## config.mk

```make
export PLATFORM = asap7
export DESIGN_NAME = mips8_sequencer
export DESIGN_NICKNAME = d
export VERILOG_FILES = /design/src/rtl/mips8_sequencer.sv
export SDC_FILE = /design/constraint.sdc
export NUM_CORES = 1
export LEC_CHECK = 0
export ABC_AREA = 1
export BUFFER_PORTS_ARGS = -buffer_cell BUFx4_ASAP7_75t_R
export CAP_MARGIN = 20
export CORE_MARGIN = 1
export CORE_UTILIZATION = 45
export CORNER = BC
export DETAILED_ROUTE_END_ITERATION = 6
export GPL_TIMING_DRIVEN = 0
export HOLD_SLACK_MARGIN = 6.0
export PLACE_DENSITY = 0.77
export SETUP_SLACK_MARGIN = 10.0
export SYNTH_ARGS = -nofsm -noshare
export SYNTH_HDL_FRONTEND = slang
export SYNTH_SLANG_ARGS = --single-unit
export TNS_END_PERCENT = 10
```

## constraint.sdc

```tcl
# times in ps, capacitances in fF
create_clock -name clk -period 247 [get_ports clk]
set_input_delay 49.4 -clock clk [delete_from_list [all_inputs] [get_ports clk]]
set_output_delay 49.4 -clock clk [all_outputs]
set_load 2 [all_outputs]
```

## src/rtl/mips8_sequencer.sv

```systemverilog
// Multi-cycle control sequencer for the 8-bit MIPS datapath (FETCH/DECODE/EXEC/MEM/WB).
// Latency excl. ack wait: R-type/ADDI 4, LW 5, SW 4, BEQ/JMP/NOP 3 cycles.
// Backpressure: holds if_req/dm_req until ack; optional watchdog SEQ_WATCHDOG_EN traps long stalls to ERROR.
module mips8_sequencer #(
  parameter int CNT_W       = 16,
  parameter int WDOG_CYCLES = 255
) (
  input  logic             clk,
  input  logic             reset,
  input  logic             run,
  input  logic [2:0]       op,
  input  logic [1:0]       fn,
  input  logic             zero_flag,
  output logic             if_req,
  input  logic             if_ack,
  output logic             dm_req,
  output logic             dm_we,
  input  logic             dm_ack,
  output logic             ir_load,
  output logic             pc_en,
  output logic             pc_sel,
  output logic             reg_write,
  output logic             reg_dst,
  output logic             alu_src,
  output logic [2:0]       alu_fn,
  output logic             mem_to_reg,
  output logic             halted,
  output logic             err,
  output logic [2:0]       state_o,
  output logic [CNT_W-1:0] retired
);

  typedef enum logic [2:0] {
    S_IDLE   = 3'd0,
    S_FETCH  = 3'd1,
    S_DECODE = 3'd2,
    S_EXEC   = 3'd3,
    S_MEM    = 3'd4,
    S_WB     = 3'd5,
    S_HALT   = 3'd6,
    S_ERROR  = 3'd7
  } state_t;

  localparam logic [2:0] OP_R    = 3'b000;
  localparam logic [2:0] OP_ADDI = 3'b001;
  localparam logic [2:0] OP_LW   = 3'b010;
  localparam logic [2:0] OP_SW   = 3'b011;
  localparam logic [2:0] OP_BEQ  = 3'b100;
  localparam logic [2:0] OP_JMP  = 3'b101;
  localparam logic [2:0] OP_HALT = 3'b110;

  state_t     state_q, state_d;
  logic [2:0] op_q;
  logic [1:0] fn_q;
  logic       wdog_trip;

`ifdef SEQ_WATCHDOG_EN
  localparam int STALL_W = (WDOG_CYCLES > 255) ? $clog2(WDOG_CYCLES + 1) : 8;
  localparam logic [STALL_W-1:0] STALL_LAST = STALL_W'(WDOG_CYCLES - 1);

  logic [STALL_W-1:0] stall_cnt;
  logic               stalling;

  assign stalling  = ((state_q == S_FETCH) && !if_ack) || ((state_q == S_MEM) && !dm_ack);
  assign wdog_trip = stalling && (stall_cnt == STALL_LAST);
  // ERROR is only left by reset, so the state itself is the sticky flag
  assign err       = (state_q == S_ERROR);

  // Stall counter: counts consecutive unacked request cycles, zero whenever not stalling
  always_ff @(posedge clk or negedge reset) begin
    if (!reset) begin
      stall_cnt <= '0;
    end else if (stalling) begin
      stall_cnt <= stall_cnt + STALL_W'(1);
    end else begin
      stall_cnt <= '0;
    end
  end
`else
  // Without the watchdog the limit has no effect; handshakes wait forever
  assign wdog_trip = 1'b0 & (WDOG_CYCLES == 0);
  assign err       = 1'b0;
`endif

  // State register
  always_ff @(posedge clk or negedge reset) begin
    if (!reset) begin
      state_q <= S_IDLE;
    end else begin
      state_q <= state_d;
    end
  end

  // Capture opcode/function during DECODE; later states use only these copies
  always_ff @(posedge clk or negedge reset) begin
    if (!reset) begin
      op_q <= 3'b000;
      fn_q <= 2'b00;
    end else if (state_q == S_DECODE) begin
      op_q <= op;
      fn_q <= fn;
    end
  end

  // Retired-instruction counter: one count per PC update, wraps naturally
  always_ff @(posedge clk or negedge reset) begin
    if (!reset) begin
      retired <= '0;
    end else if (pc_en) begin
      retired <= retired + {{(CNT_W-1){1'b0}}, 1'b1};
    end
  end

  // Next-state logic plus handshake and strobe outputs
  always_comb begin
    state_d    = state_q;
    if_req     = 1'b0;
    dm_req     = 1'b0;
    dm_we      = 1'b0;
    ir_load    = 1'b0;
    pc_en      = 1'b0;
    pc_sel     = 1'b0;
    reg_write  = 1'b0;
    mem_to_reg = 1'b0;
    halted     = 1'b0;
    case (state_q)
      S_IDLE: begin
        if (run) state_d = S_FETCH;
      end
      S_FETCH: begin
        if_req = 1'b1;
        if (if_ack) begin
          ir_load = 1'b1;
          state_d = S_DECODE;
        end else if (wdog_trip) begin
          state_d = S_ERROR;
        end
      end
      S_DECODE: begin
        state_d = S_EXEC;
      end
      S_EXEC: begin
        case (op_q)
          OP_R, OP_ADDI: state_d = S_WB;
          OP_LW, OP_SW:  state_d = S_MEM;
          OP_BEQ: begin
            pc_en   = 1'b1;
            pc_sel  = zero_flag;
            state_d = S_FETCH;
          end
          OP_JMP: begin
            pc_en   = 1'b1;
            pc_sel  = 1'b1;
            state_d = S_FETCH;
          end
          OP_HALT: state_d = S_HALT;
          default: begin
            pc_en   = 1'b1;
            state_d = S_FETCH;
          end
        endcase
      end
      S_MEM: begin
        dm_req = 1'b1;
        dm_we  = (op_q == OP_SW);
        if (dm_ack) begin
          if (op_q == OP_SW) begin
            pc_en   = 1'b1;
            state_d = S_FETCH;
          end else begin
            state_d = S_WB;
          end
        end else if (wdog_trip) begin
          state_d = S_ERROR;
        end
      end
      S_WB: begin
        reg_write  = 1'b1;
        mem_to_reg = (op_q == OP_LW);
        pc_en      = 1'b1;
        state_d    = S_FETCH;
      end
      S_HALT: begin
        halted = 1'b1;
      end
      default: begin
        state_d = S_ERROR;
      end
    endcase
  end

  // Datapath selects: Moore on latched opcode, held constant EXEC through WB
  always_comb begin
    alu_fn  = 3'b000;
    alu_src = 1'b0;
    reg_dst = 1'b0;
    if ((state_q == S_EXEC) || (state_q == S_MEM) || (state_q == S_WB)) begin
      case (op_q)
        OP_R: begin
          alu_fn  = {1'b0, fn_q};
          reg_dst = 1'b1;
        end
        OP_ADDI, OP_LW, OP_SW: alu_src = 1'b1;
        OP_BEQ:                alu_fn  = 3'b001;
        default: ;
      endcase
    end
  end

  assign state_o = state_q;

endmodule

```

==> results.tsv, run 1 <==
stage	metric	value	unit
yosys	yosys.area.top_type	DFFASRHQNx1	
detailed_routing	dr.pass1.iters	3	
global_route	grt_util_all_layers	6.24	%
cts	clkTransAtPathRegs	33	ps
place	io_buffers	42	
cts	numCtsBuffers	3	
timing	rsz0062_at_grt	true	
cells_and_area	nets	311	
detailed_routing	dr.first_iter.drc_count	37	
global_route	grt.overflow.total	0	
timing	fin_crit_sh	96.6	%
place	dp_cells	335	
timing	holdWs	14.0	ps
yosys	ys_seq_area_share	32.8	%
timing	max_freq	4190	MHz
cts	cts_tree	done	
detailed_routing	ant_nets	0	
timing	maxSlewHeadroom	81.7	%
detailed_routing	vias	1961	
power	p_leak	0.0211	uW
worst_hold_path	min_path_type	primary input to async pin	
power	swShare	45.8	%
cts	hold_buffers	0	
cts	clk_root_buffer_cell	BUFx2	
yosys	synth.most_common_cell	INVx1	
worst_setup_path	cp_common_cell	NAND2x2	
power	combPwrFrac	72.2	%
worst_setup_path	cp-start-kind	register	
detailed_routing	routedLengthm2	190	um
timing	fin_worst_skew	3.74	ps
timing	worst_pin_slew	58.5	ps
timing	setup_viol	0	
worst_setup_path	critPathKind	register to output pin	
place	hpwl	361	um
power	power_density	29200	nW/um2
yosys	synth_area_leaders	DFFASRHQNx1, NOR2x1, NAND2x1	
worst_setup_path	critPathMaxStageDelay	46	ps
worst_setup_path	cp-end-kind	output pin	
yosys	netlist_area	27.7	um2
die	core	58.8	um2
detailed_routing	wl_per_cell	1.39	um
cells_and_area	final_cells	355	
timing	fin_crit	239	ps
die	rows	28	
detailed_routing	drt-vias-per-instance	5.52	
worst_setup_path	crit_buf_inv	3	
cells_and_area	fillers	336	
yosys	synthFlopType	DFFASRHQNx1	
cells_and_area	antenna_cells	0	
worst_setup_path	crit_arrival	189	ps
detailed_routing	wl	495	um
worst_setup_path	crit_slowest_cell	DFFASRHQNx1	
die	die_w	9.85	um
yosys	synth_cell_types	28	
place	place.gp.congestion	0.537	
power	power_frac_seq	21.6	%
die	floorplan.die_area	97.1	um2
yosys	syn_avg_cell_area	0.130	um2
cts	cts_sinks	24	
detailed_routing	dr_wl_m3	246	um
cts	cts-htree-levels	1	
yosys	yosysWarnings	1	
worst_setup_path	path_cells	BUFx6f, NAND2x2, NOR2x2, NAND3x1, NAND2x2, BUFx12f, BUFx4	
detailed_routing	highest_layer	M5	
run	cap_violations	0	
timing	maxSlewViolCount	0	
yosys	yosysTopAreaCellShare	32.8	%
cts	clock_path_buffers	2	
yosys	synthTopCellsByCount	INVx1, NOR2x1, DFFASRHQNx1	
yosys	async_flop_share	100	%
worst_setup_path	cpLargestDelayFamily	buffers and inverters	
power	p_int	582	uW
die	initial_core_util	47.2	%
power	ir_drop	5.62	mV
global_route	grt_pass1_wl	797	um
cts	clk_latency	37	ps
detailed_routing	m4_length	32	um
worst_setup_path	worstPathRequired	198	ps
power	clock_power_share	6.2	%
yosys	synth-seq-cells	24	
die	ios	45	
power	p_sw	492	uW
global_route	grt_start_max_net_pins	25	
timing	hold_violations	0	
global_route	first_global_vias	1836	
cells_and_area	syn2layout_area_growth	32.7	%
cells_and_area	drive_above_1_share	34.8	%
worst_setup_path	crit_fanout	7	
run_status	status	completed	
timing	setup_tns	0	ps
detailed_routing	drc	0	
die	die_h	9.85	um
yosys	postSynthCellCount	213	
-- what timing repair did --
item | 4_1_cts | 5_1_grt
setup endpoints to repair | 6 | 6
pin swaps | 7 | 3
gates resized for setup | 5 | 1
setup buffers | 13 | 3
endpoints found under the hold margin | 0 | 0
-- per-stage QoR --
step / power, uW / util [%] / area [um2] / setup slack (ps)
after floorplan: 775 / - / 28.8 / 58.9
after global routing: 1110 / 62.6 / 36.8 / 0.988
after detailed placement: 917 / 59.1 / 34.7 / 31.4
final: 1070 / 62.6 / 36.8 / 8.42
after CTS: 1050 / 62.0 / 36.4 / 7.04
after global placement: 912 / 59.1 / 34.7 / 31.9
-- layout make-up --
| class | count | area, um2 | share of cell area (%) |
|---|---|---|---|
| buffer | 11 | 1.43 | 3.88 |
| clock buffer | 3 | 0.219 | 0.594 |
| clock inverter | 1 | 0.0729 | 0.198 |
| inverter | 39 | 1.94 | 5.27 |
| multi-input combinational | 137 | 15.4 | 41.9 |
| sequential | 24 | 9.10 | 24.7 |
| tap | 56 | 1.63 | 4.44 |
| tie | 26 | 1.14 | 3.09 |
| timing repair buffer | 58 | 5.85 | 15.9 |
-- routing by layer --
| layer | vias up | global-route usage, % |
|---|---|---|
| M1 | 793 | - |
| M2 | 1042 | 14.0 |
| M3 | 92 | 12.0 |
| M4 | 34 | 1.96 |
| M5 | 0 | 2.52 |
| M6 | 0 | 0 |
| M7 | - | 0 |
-- flip-flops by register name (all words and copies together) (netlist names) --
name / count
state_o: 3
retired: 16
op_q: 3
fn_q: 2
-- power groups by stage --
stage | Clock (uW) | Sequential [uW] | Combinational (uW)
2_1_floorplan | 0 | 234 | 541
3_3_place_gp | 0 | 237 | 675
6_report | 66.6 | 232 | 776
5_1_grt | 71.4 | 235 | 805
4_1_cts | 68.0 | 232 | 754
3_5_place_dp | 0 | 238 | 679
-- placed cells by master (no fill, tap or decap), types with 8 or more instances in the layout --
cell / instances
BUFx3: 15
INVx1: 35
AND3x1: 8
DFFASRHQNx1: 24
NOR2x1: 33
NAND2x1: 23
OAI21x1: 16
AO21x1: 9
XOR2x2: 10
TIEHIx1: 24
BUFx4: 41
-- final timing paths --
kind / slack (ps) / cells after the start / end / startpoint
min: 14 / 1 / retired[3] / reset
min in group clk: 27 / 2 / fn_q[1] / fn[1]
max in group asynchronous: 219 / 1 / state_o[1] / reset
max: 8 / 7 / pc_en / state_o[0]
max reg2reg: 30 / 10 / retired[6] / state_o[0]
min reg2reg: 47 / 1 / retired[1] / retired[1]
-- worst reg2reg max path: stages, from the launching register on --
cell and delay (ps):
DFFASRHQNx1 46, BUFx6f 19, BUFx6f 16, NOR2x2 10, NAND2x2 9, BUFx3 14, BUFx3 14, OAI21x1 24
NOR2x2 33, NAND2x1 20, OAI21x1 10
-- cell families (layout without fill, tap and decap cells) --
logic type	Yosys count	after routing	share of synthesized area, %
other	2	26	0.315
XOR/XNOR	10	10	5.78
AND/OR/NAND/NOR	93	93	35.2
flip-flops	24	24	32.8
buffers and inverters	50	112	12.2
AO/OA/AOI/OAI	34	34	13.7
Note: power is estimated with default switching activity, not from simulation.
==> inputs of run 2 (changes only) <==
--- a/config.mk
+++ b/config.mk
@@ -5,7 +5,6 @@
 export SDC_FILE = /design/constraint.sdc
 export NUM_CORES = 1
 export LEC_CHECK = 0
-export ABC_AREA = 1
 export BUFFER_PORTS_ARGS = -buffer_cell BUFx4_ASAP7_75t_R
 export CAP_MARGIN = 20
 export CORE_MARGIN = 1
@@ -14,7 +13,7 @@
 export DETAILED_ROUTE_END_ITERATION = 6
 export GPL_TIMING_DRIVEN = 0
 export HOLD_SLACK_MARGIN = 6.0
-export PLACE_DENSITY = 0.77
+export PLACE_DENSITY = 0.79
 export SETUP_SLACK_MARGIN = 10.0
 export SYNTH_ARGS = -nofsm -noshare
 export SYNTH_HDL_FRONTEND = slang
==> results.tsv, run 2 <==
stage	metric	value	unit
power	p_sw	310	uW
timing	hold_violations	0	
detailed_routing	vias	1576	
power	p_leak	0.0198	uW
timing	holdWs	15.9	ps
run_status	status	completed	
die	floorplan.die_area	78.0	um2
die	core	45.9	um2
place	hpwl	298	um
worst_setup_path	cp-start-kind	register	
place	io_buffers	42	
power	combPwrFrac	65.3	%
power	power_frac_seq	25.4	%
die	die_h	8.83	um
power	swShare	36.3	%
worst_setup_path	crit_fanout	5	
timing	setup_tns	0	ps
detailed_routing	ant_nets	0	
timing	worst_pin_slew	44.9	ps
worst_setup_path	worstPathRequired	198	ps
global_route	grt_pass1_wl	665	um
power	ir_drop	6.61	mV
cells_and_area	nets	251	
detailed_routing	dr.pass1.iters	4	
die	ios	45	
timing	fin_worst_skew	3.53	ps
cts	clk_latency	36	ps
yosys	async_flop_share	100	%
worst_setup_path	crit_arrival	190	ps
yosys	synth_cell_types	31	
power	p_int	543	uW
yosys	ys_seq_area_share	43.3	%
yosys	synthTopCellsByCount	INVx1, DFFASRHQNx1, AO21x1	
timing	maxSlewHeadroom	86.0	%
yosys	synth-seq-cells	24	
worst_setup_path	cp-end-kind	output pin	
timing	max_freq	4170	MHz
worst_hold_path	min_path_type	primary input to async pin	
yosys	yosysWarnings	1	
timing	fin_crit	240	ps
power	clock_power_share	9.3	%
cts	clk_root_buffer_cell	BUFx2	
detailed_routing	wl	406	um
timing	rsz0062_at_grt	true	
cells_and_area	layout_common_cells	BUFx4, DFFASRHQNx1, TIEHIx1	
place	place_ws	16.5	ps
yosys	yosys.area.top_type	DFFASRHQNx1	
cts	clock_path_buffers	2	
yosys	synth.most_common_cell	INVx1	
timing	setup_ws	7.22	ps
global_route	grt_util_all_layers	6.64	%
cts	numCtsBuffers	3	
timing	setup_viol	0	
worst_setup_path	path_cells	BUFx6f, BUFx12f, AND3x1, BUFx2, AND4x2, BUFx4	
worst_setup_path	crit_slowest_cell	DFFASRHQNx1	
cells_and_area	antenna_cells	0	
cells_and_area	top_register	retired	
cells_and_area	largest_reg_flops	16	
timing	maxSlewViolCount	0	
yosys	yosysTopAreaCellShare	43.3	%
place	place.gp.congestion	0.506	
cts	cts_sinks	24	
cts	cts_tree	done	
global_route	grt.overflow.total	0	
global_route	first_global_vias	1536	
cells_and_area	final_common_cell	BUFx4	
global_route	grt_start_max_net_pins	25	
die	rows	25	
cells_and_area	final_cell_area	30.6	um2
yosys	synth_area_leaders	DFFASRHQNx1, XNOR2x1, XNOR2x2	
detailed_routing	drt-vias-per-instance	5.45	
worst_setup_path	critPathMaxStageDelay	47	ps
detailed_routing	dr.first_iter.drc_count	21	
yosys	netlist_area	21.0	um2
cts	clkTransAtPathRegs	30	ps
detailed_routing	wl_per_cell	1.40	um
power	power_density	27800	nW/um2
cells_and_area	drive_above_1_share	46.4	%
detailed_routing	drc	0	
die	die_w	8.83	um
power	finalPower	852	uW
cells_and_area	syn2layout_area_growth	45.8	%
worst_setup_path	critPathKind	register to output pin	
timing	fin_crit_sh	97.1	%
place	placed_area	27.8	um2
yosys	syn_avg_cell_area	0.140	um2
yosys	synthFlopType	DFFASRHQNx1	
cts	cts-htree-levels	1	
die	initial_core_util	45.7	%
yosys	postSynthCellCount	150	
run	cap_violations	0	
cts	hold_buffers	0	
[run 2: cell count changes in the layout (fill, tap and decap cells not counted), sizes merged, moves of 8 or more]
cell / previous run / this run
NOR2: 36 / 6
NOR3: 8 / 0
XNOR2: 0 / 14
INV: 40 / 27
NAND2: 29 / 4
XOR2: 10 / 0
OAI21: 16 / 2
[run 2: final timing paths]
kind | start | to | slack, ps | depth (start not counted)
max | state_o[0] | dm_we | 7 | 6
min in group clk | op[0] | op_q[0] | 28 | 2
min reg2reg | retired[10] | retired[10] | 47 | 2
max reg2reg | op_q[1] | retired[13] | 18 | 9
max in group asynchronous | reset | fn_q[1] | 217 | 1
min | reset | retired[9] | 16 | 1
[run 2: metrics by stage]
stage / util (%) / instances
global route: 66.7 / 289
floorplan: - / 174
CTS: 66.1 / 287
global placement: 60.5 / 266
detailed placement: 60.5 / 266
finish: 66.7 / 289
[run 2: worst max-delay path: cells and delay by family, from the launching register on]
family | cells | cell delay (ps)
buffers and inverters | 4 | 64
and+or+nand+nor | 2 | 41
DFF | 1 | 47
[run 2: routing by layer]
metal	vias to the layer above	routed length (um)	track usage [%]
M1	627	-	-
M2	832	153	14.0
M3	99	198	13.3
M4	18	42	2.77
M5	0	12	2.23
M6	0	0	0
M7	-	0	0
[run 2: cell families after synthesis]
family / share of synthesized area, %
AOI/OAI and AO/OA: 12.2
xor gates and xnor gates: 11.2
buffers and inverters: 11.5
DFF: 43.3
other: 0.417
and+or+nand+nor: 21.5
[run 2: repair_timing]
item	CTS	global route
setup buffers	17	2
setup endpoints to repair	6	6
gates resized for setup	21	5
pin swaps	5	5
[run 2: power groups by stage]
stage          Combinational, uW  Sequential, uW  Clock, uW
2_1_floorplan                320             216          0
3_3_place_gp                 432             220          0
3_5_place_dp                 434             220          0
4_1_cts                      542             217       79.8
5_1_grt                      578             219       84.5
6_report                     557             217       79.0
[run 2: cell type report]
type / instances / area, um2
Tap cell: 50 / 1.46
Tie cell: 26 / 1.14
Multi-Input combinational cell: 85 / 9.59
Fill cell: 251 / 15.3
Clock buffer: 4 / 0.394
Timing Repair Buffer: 61 / 6.21
Buffer: 12 / 1.31
Inverter: 27 / 1.41
Sequential cell: 24 / 9.10
==> inputs of run 3 (changes only) <==
--- a/config.mk
+++ b/config.mk
@@ -7,7 +7,7 @@
 export LEC_CHECK = 0
 export BUFFER_PORTS_ARGS = -buffer_cell BUFx4_ASAP7_75t_R
 export CAP_MARGIN = 20
-export CORE_MARGIN = 1
+export CORE_MARGIN = 2
 export CORE_UTILIZATION = 45
 export CORNER = BC
 export DETAILED_ROUTE_END_ITERATION = 6
==> results.tsv, run 3 (same netlist as run 2, synthesis figures left out) <==
stage	metric	value	unit
cts	clk_latency	37	ps
place	place.gp.congestion	0.515	
die	core	43.7	um2
detailed_routing	dr.pass1.iters	2	
power	p_leak	0.0192	uW
global_route	grt.overflow.total	0	
worst_setup_path	r2r.worst_path.cells	8	
power	power_density	27300	nW/um2
die	die_h	10.8	um
cells_and_area	fin_util	68.4	%
timing	setup_ws	5.47	ps
detailed_routing	m4_length	54	um
detailed_routing	wl_per_cell	1.63	um
cells_and_area	layout_common_cells	BUFx4, DFFASRHQNx1, TIEHIx1	
die	rows	24	
timing	worst_pin_slew	44.1	ps
cells_and_area	antenna_cells	0	
power	finalPower	816	uW
cells_and_area	fillers	229	
timing	rsz0062_at_grt	true	
global_route	grt_pass1_wl	741	um
worst_setup_path	crit_fanout	6	
power	swShare	38.1	%
cells_and_area	drive_above_1_share	44.2	%
worst_setup_path	critPathKind	register to output pin	
timing	setup_viol	0	
cts	clkTransAtPathRegs	31	ps
cells_and_area	final_common_cell	BUFx4	
cells_and_area	syn2layout_area_growth	42.4	%
run_status	status	completed	
detailed_routing	dr.first_iter.drc_count	40	
worst_hold_path	min_path_type	primary input to async pin	
cts	clock_path_buffers	2	
power	power_frac_seq	26.6	%
global_route	first_global_vias	1508	
cells_and_area	largest_reg_flops	16	
timing	fin_worst_skew	3.11	ps
power	p_sw	311	uW
detailed_routing	drt-vias-per-instance	5.72	
place	hpwl	344	um
worst_setup_path	cp-start-kind	register	
detailed_routing	wl	459	um
die	initial_core_util	48.0	%
timing	fin_crit	242	ps
timing	fin_crit_sh	97.8	%
cts	cts_sinks	24	
power	combPwrFrac	65.2	%
cells_and_area	final_cells	281	
die	die_w	10.8	um
detailed_routing	routedLengthm2	165	um
worst_setup_path	crit_arrival	192	ps
cells_and_area	final_cell_area	29.9	um2
detailed_routing	ant_nets	0	
power	ir_drop	5.62	mV
detailed_routing	drc	0	
global_route	grt_start_max_net_pins	25	
place	place_ws	15.5	ps
place	io_buffers	42	
cts	numCtsBuffers	3	
timing	maxSlewViolCount	0	
worst_setup_path	worstPathRequired	198	ps
die	ios	45	
place	placed_area	27.7	um2
timing	maxSlewHeadroom	86.2	%
die	floorplan.die_area	117	um2
detailed_routing	vias	1606	
timing	hold_violations	0	
cells_and_area	top_register	retired	
worst_setup_path	cp-end-kind	output pin	
place	dp_cells	264	
detailed_routing	dr_wl_m3	226	um
cts	cts_tree	done	
cells_and_area	nets	245	
run	cap_violations	0	
timing	max_freq	4140	MHz
cts	cts-htree-levels	1	
power	p_int	505	uW
cts	clk_root_buffer_cell	BUFx2	
global_route	grt_util_all_layers	4.72	%
power	clock_power_share	8.2	%
-- run 3: cell count changes in the layout (fill, tap and decap cells not counted) --
cell and change:
INVx6 -1, INVx5 +1, AO21x1 +1, BUFx3 -5, AO21x2 -1, BUFx8 -1, BUFx2 -1, BUFx4 -1
INVx1 +1, BUFx4f +1
-- run 3: worst paths after layout --
| path | end | startpoint | slack [ps] |
|---|---|---|---|
| max | alu_fn[1] | state_o[2] | 5 |
| min | retired[10] | reset | 14 |
| max reg2reg | retired[10] | state_o[0] | 20 |
| min reg2reg | retired[14] | retired[14] | 45 |
| max in group asynchronous | op_q[0] | reset | 219 |
| min in group clk | fn_q[1] | fn[1] | 27 |
-- run 3: layout make-up --
class | instances | area, um2 | area share [%]
plain buffers | 12 | 1.33 | 4.44
inverters | 27 | 1.37 | 4.58
multi-input cells | 85 | 9.58 | 32.0
tie cells | 26 | 1.14 | 3.80
clock inverters | 1 | 0.0729 | 0.244
clock buffers | 3 | 0.219 | 0.731
flip-flops and latches | 24 | 9.10 | 30.4
well taps | 48 | 1.40 | 4.68
repair buffers | 55 | 5.70 | 19.1
-- run 3: timing repair --
item,CTS,global route
hold buffers,0,0
resized for setup,22,2
pin swaps,6,1
endpoints found under the setup margin,7,6
setup buffers,13,0
-- run 3: stage by stage --
stage                     hold slack, ps  TNS (ps)
after floorplan                     32.5         0
after detailed placement            44.9         0
after global routing                12.1     -1.38
after global placement              44.6         0
after CTS                           15.3         0
final                               14.2         0
-- run 3: critical path, stage by stage, from the launching register on --
cell         delay, ps
DFFASRHQNx1         47
BUFx6f              18
INVx5                8
NAND2x2              7
INVx1                6
AO21x1              15
AND4x1              24
AND2x2              16
BUFx6f              12
-- run 3: per-layer routing --
metal	GRT usage [%]	vias to the layer above	part of all wire, %
M1	-	614	-
M2	9.64	869	36
M3	9.59	100	49
M4	2.46	23	12
M5	1.19	0	2.6
M6	0	0	0
M7	0	-	0
-- run 3: power groups by stage --
stage                     Combinational, uW  Sequential (uW)  Clock [uW]
after floorplan                         320              216           0
after global placement                  436              219           0
after detailed placement                437              220           0
after CTS                               531              217        67.4
after global routing                    553              220        70.5
final                                   532              217        67.0
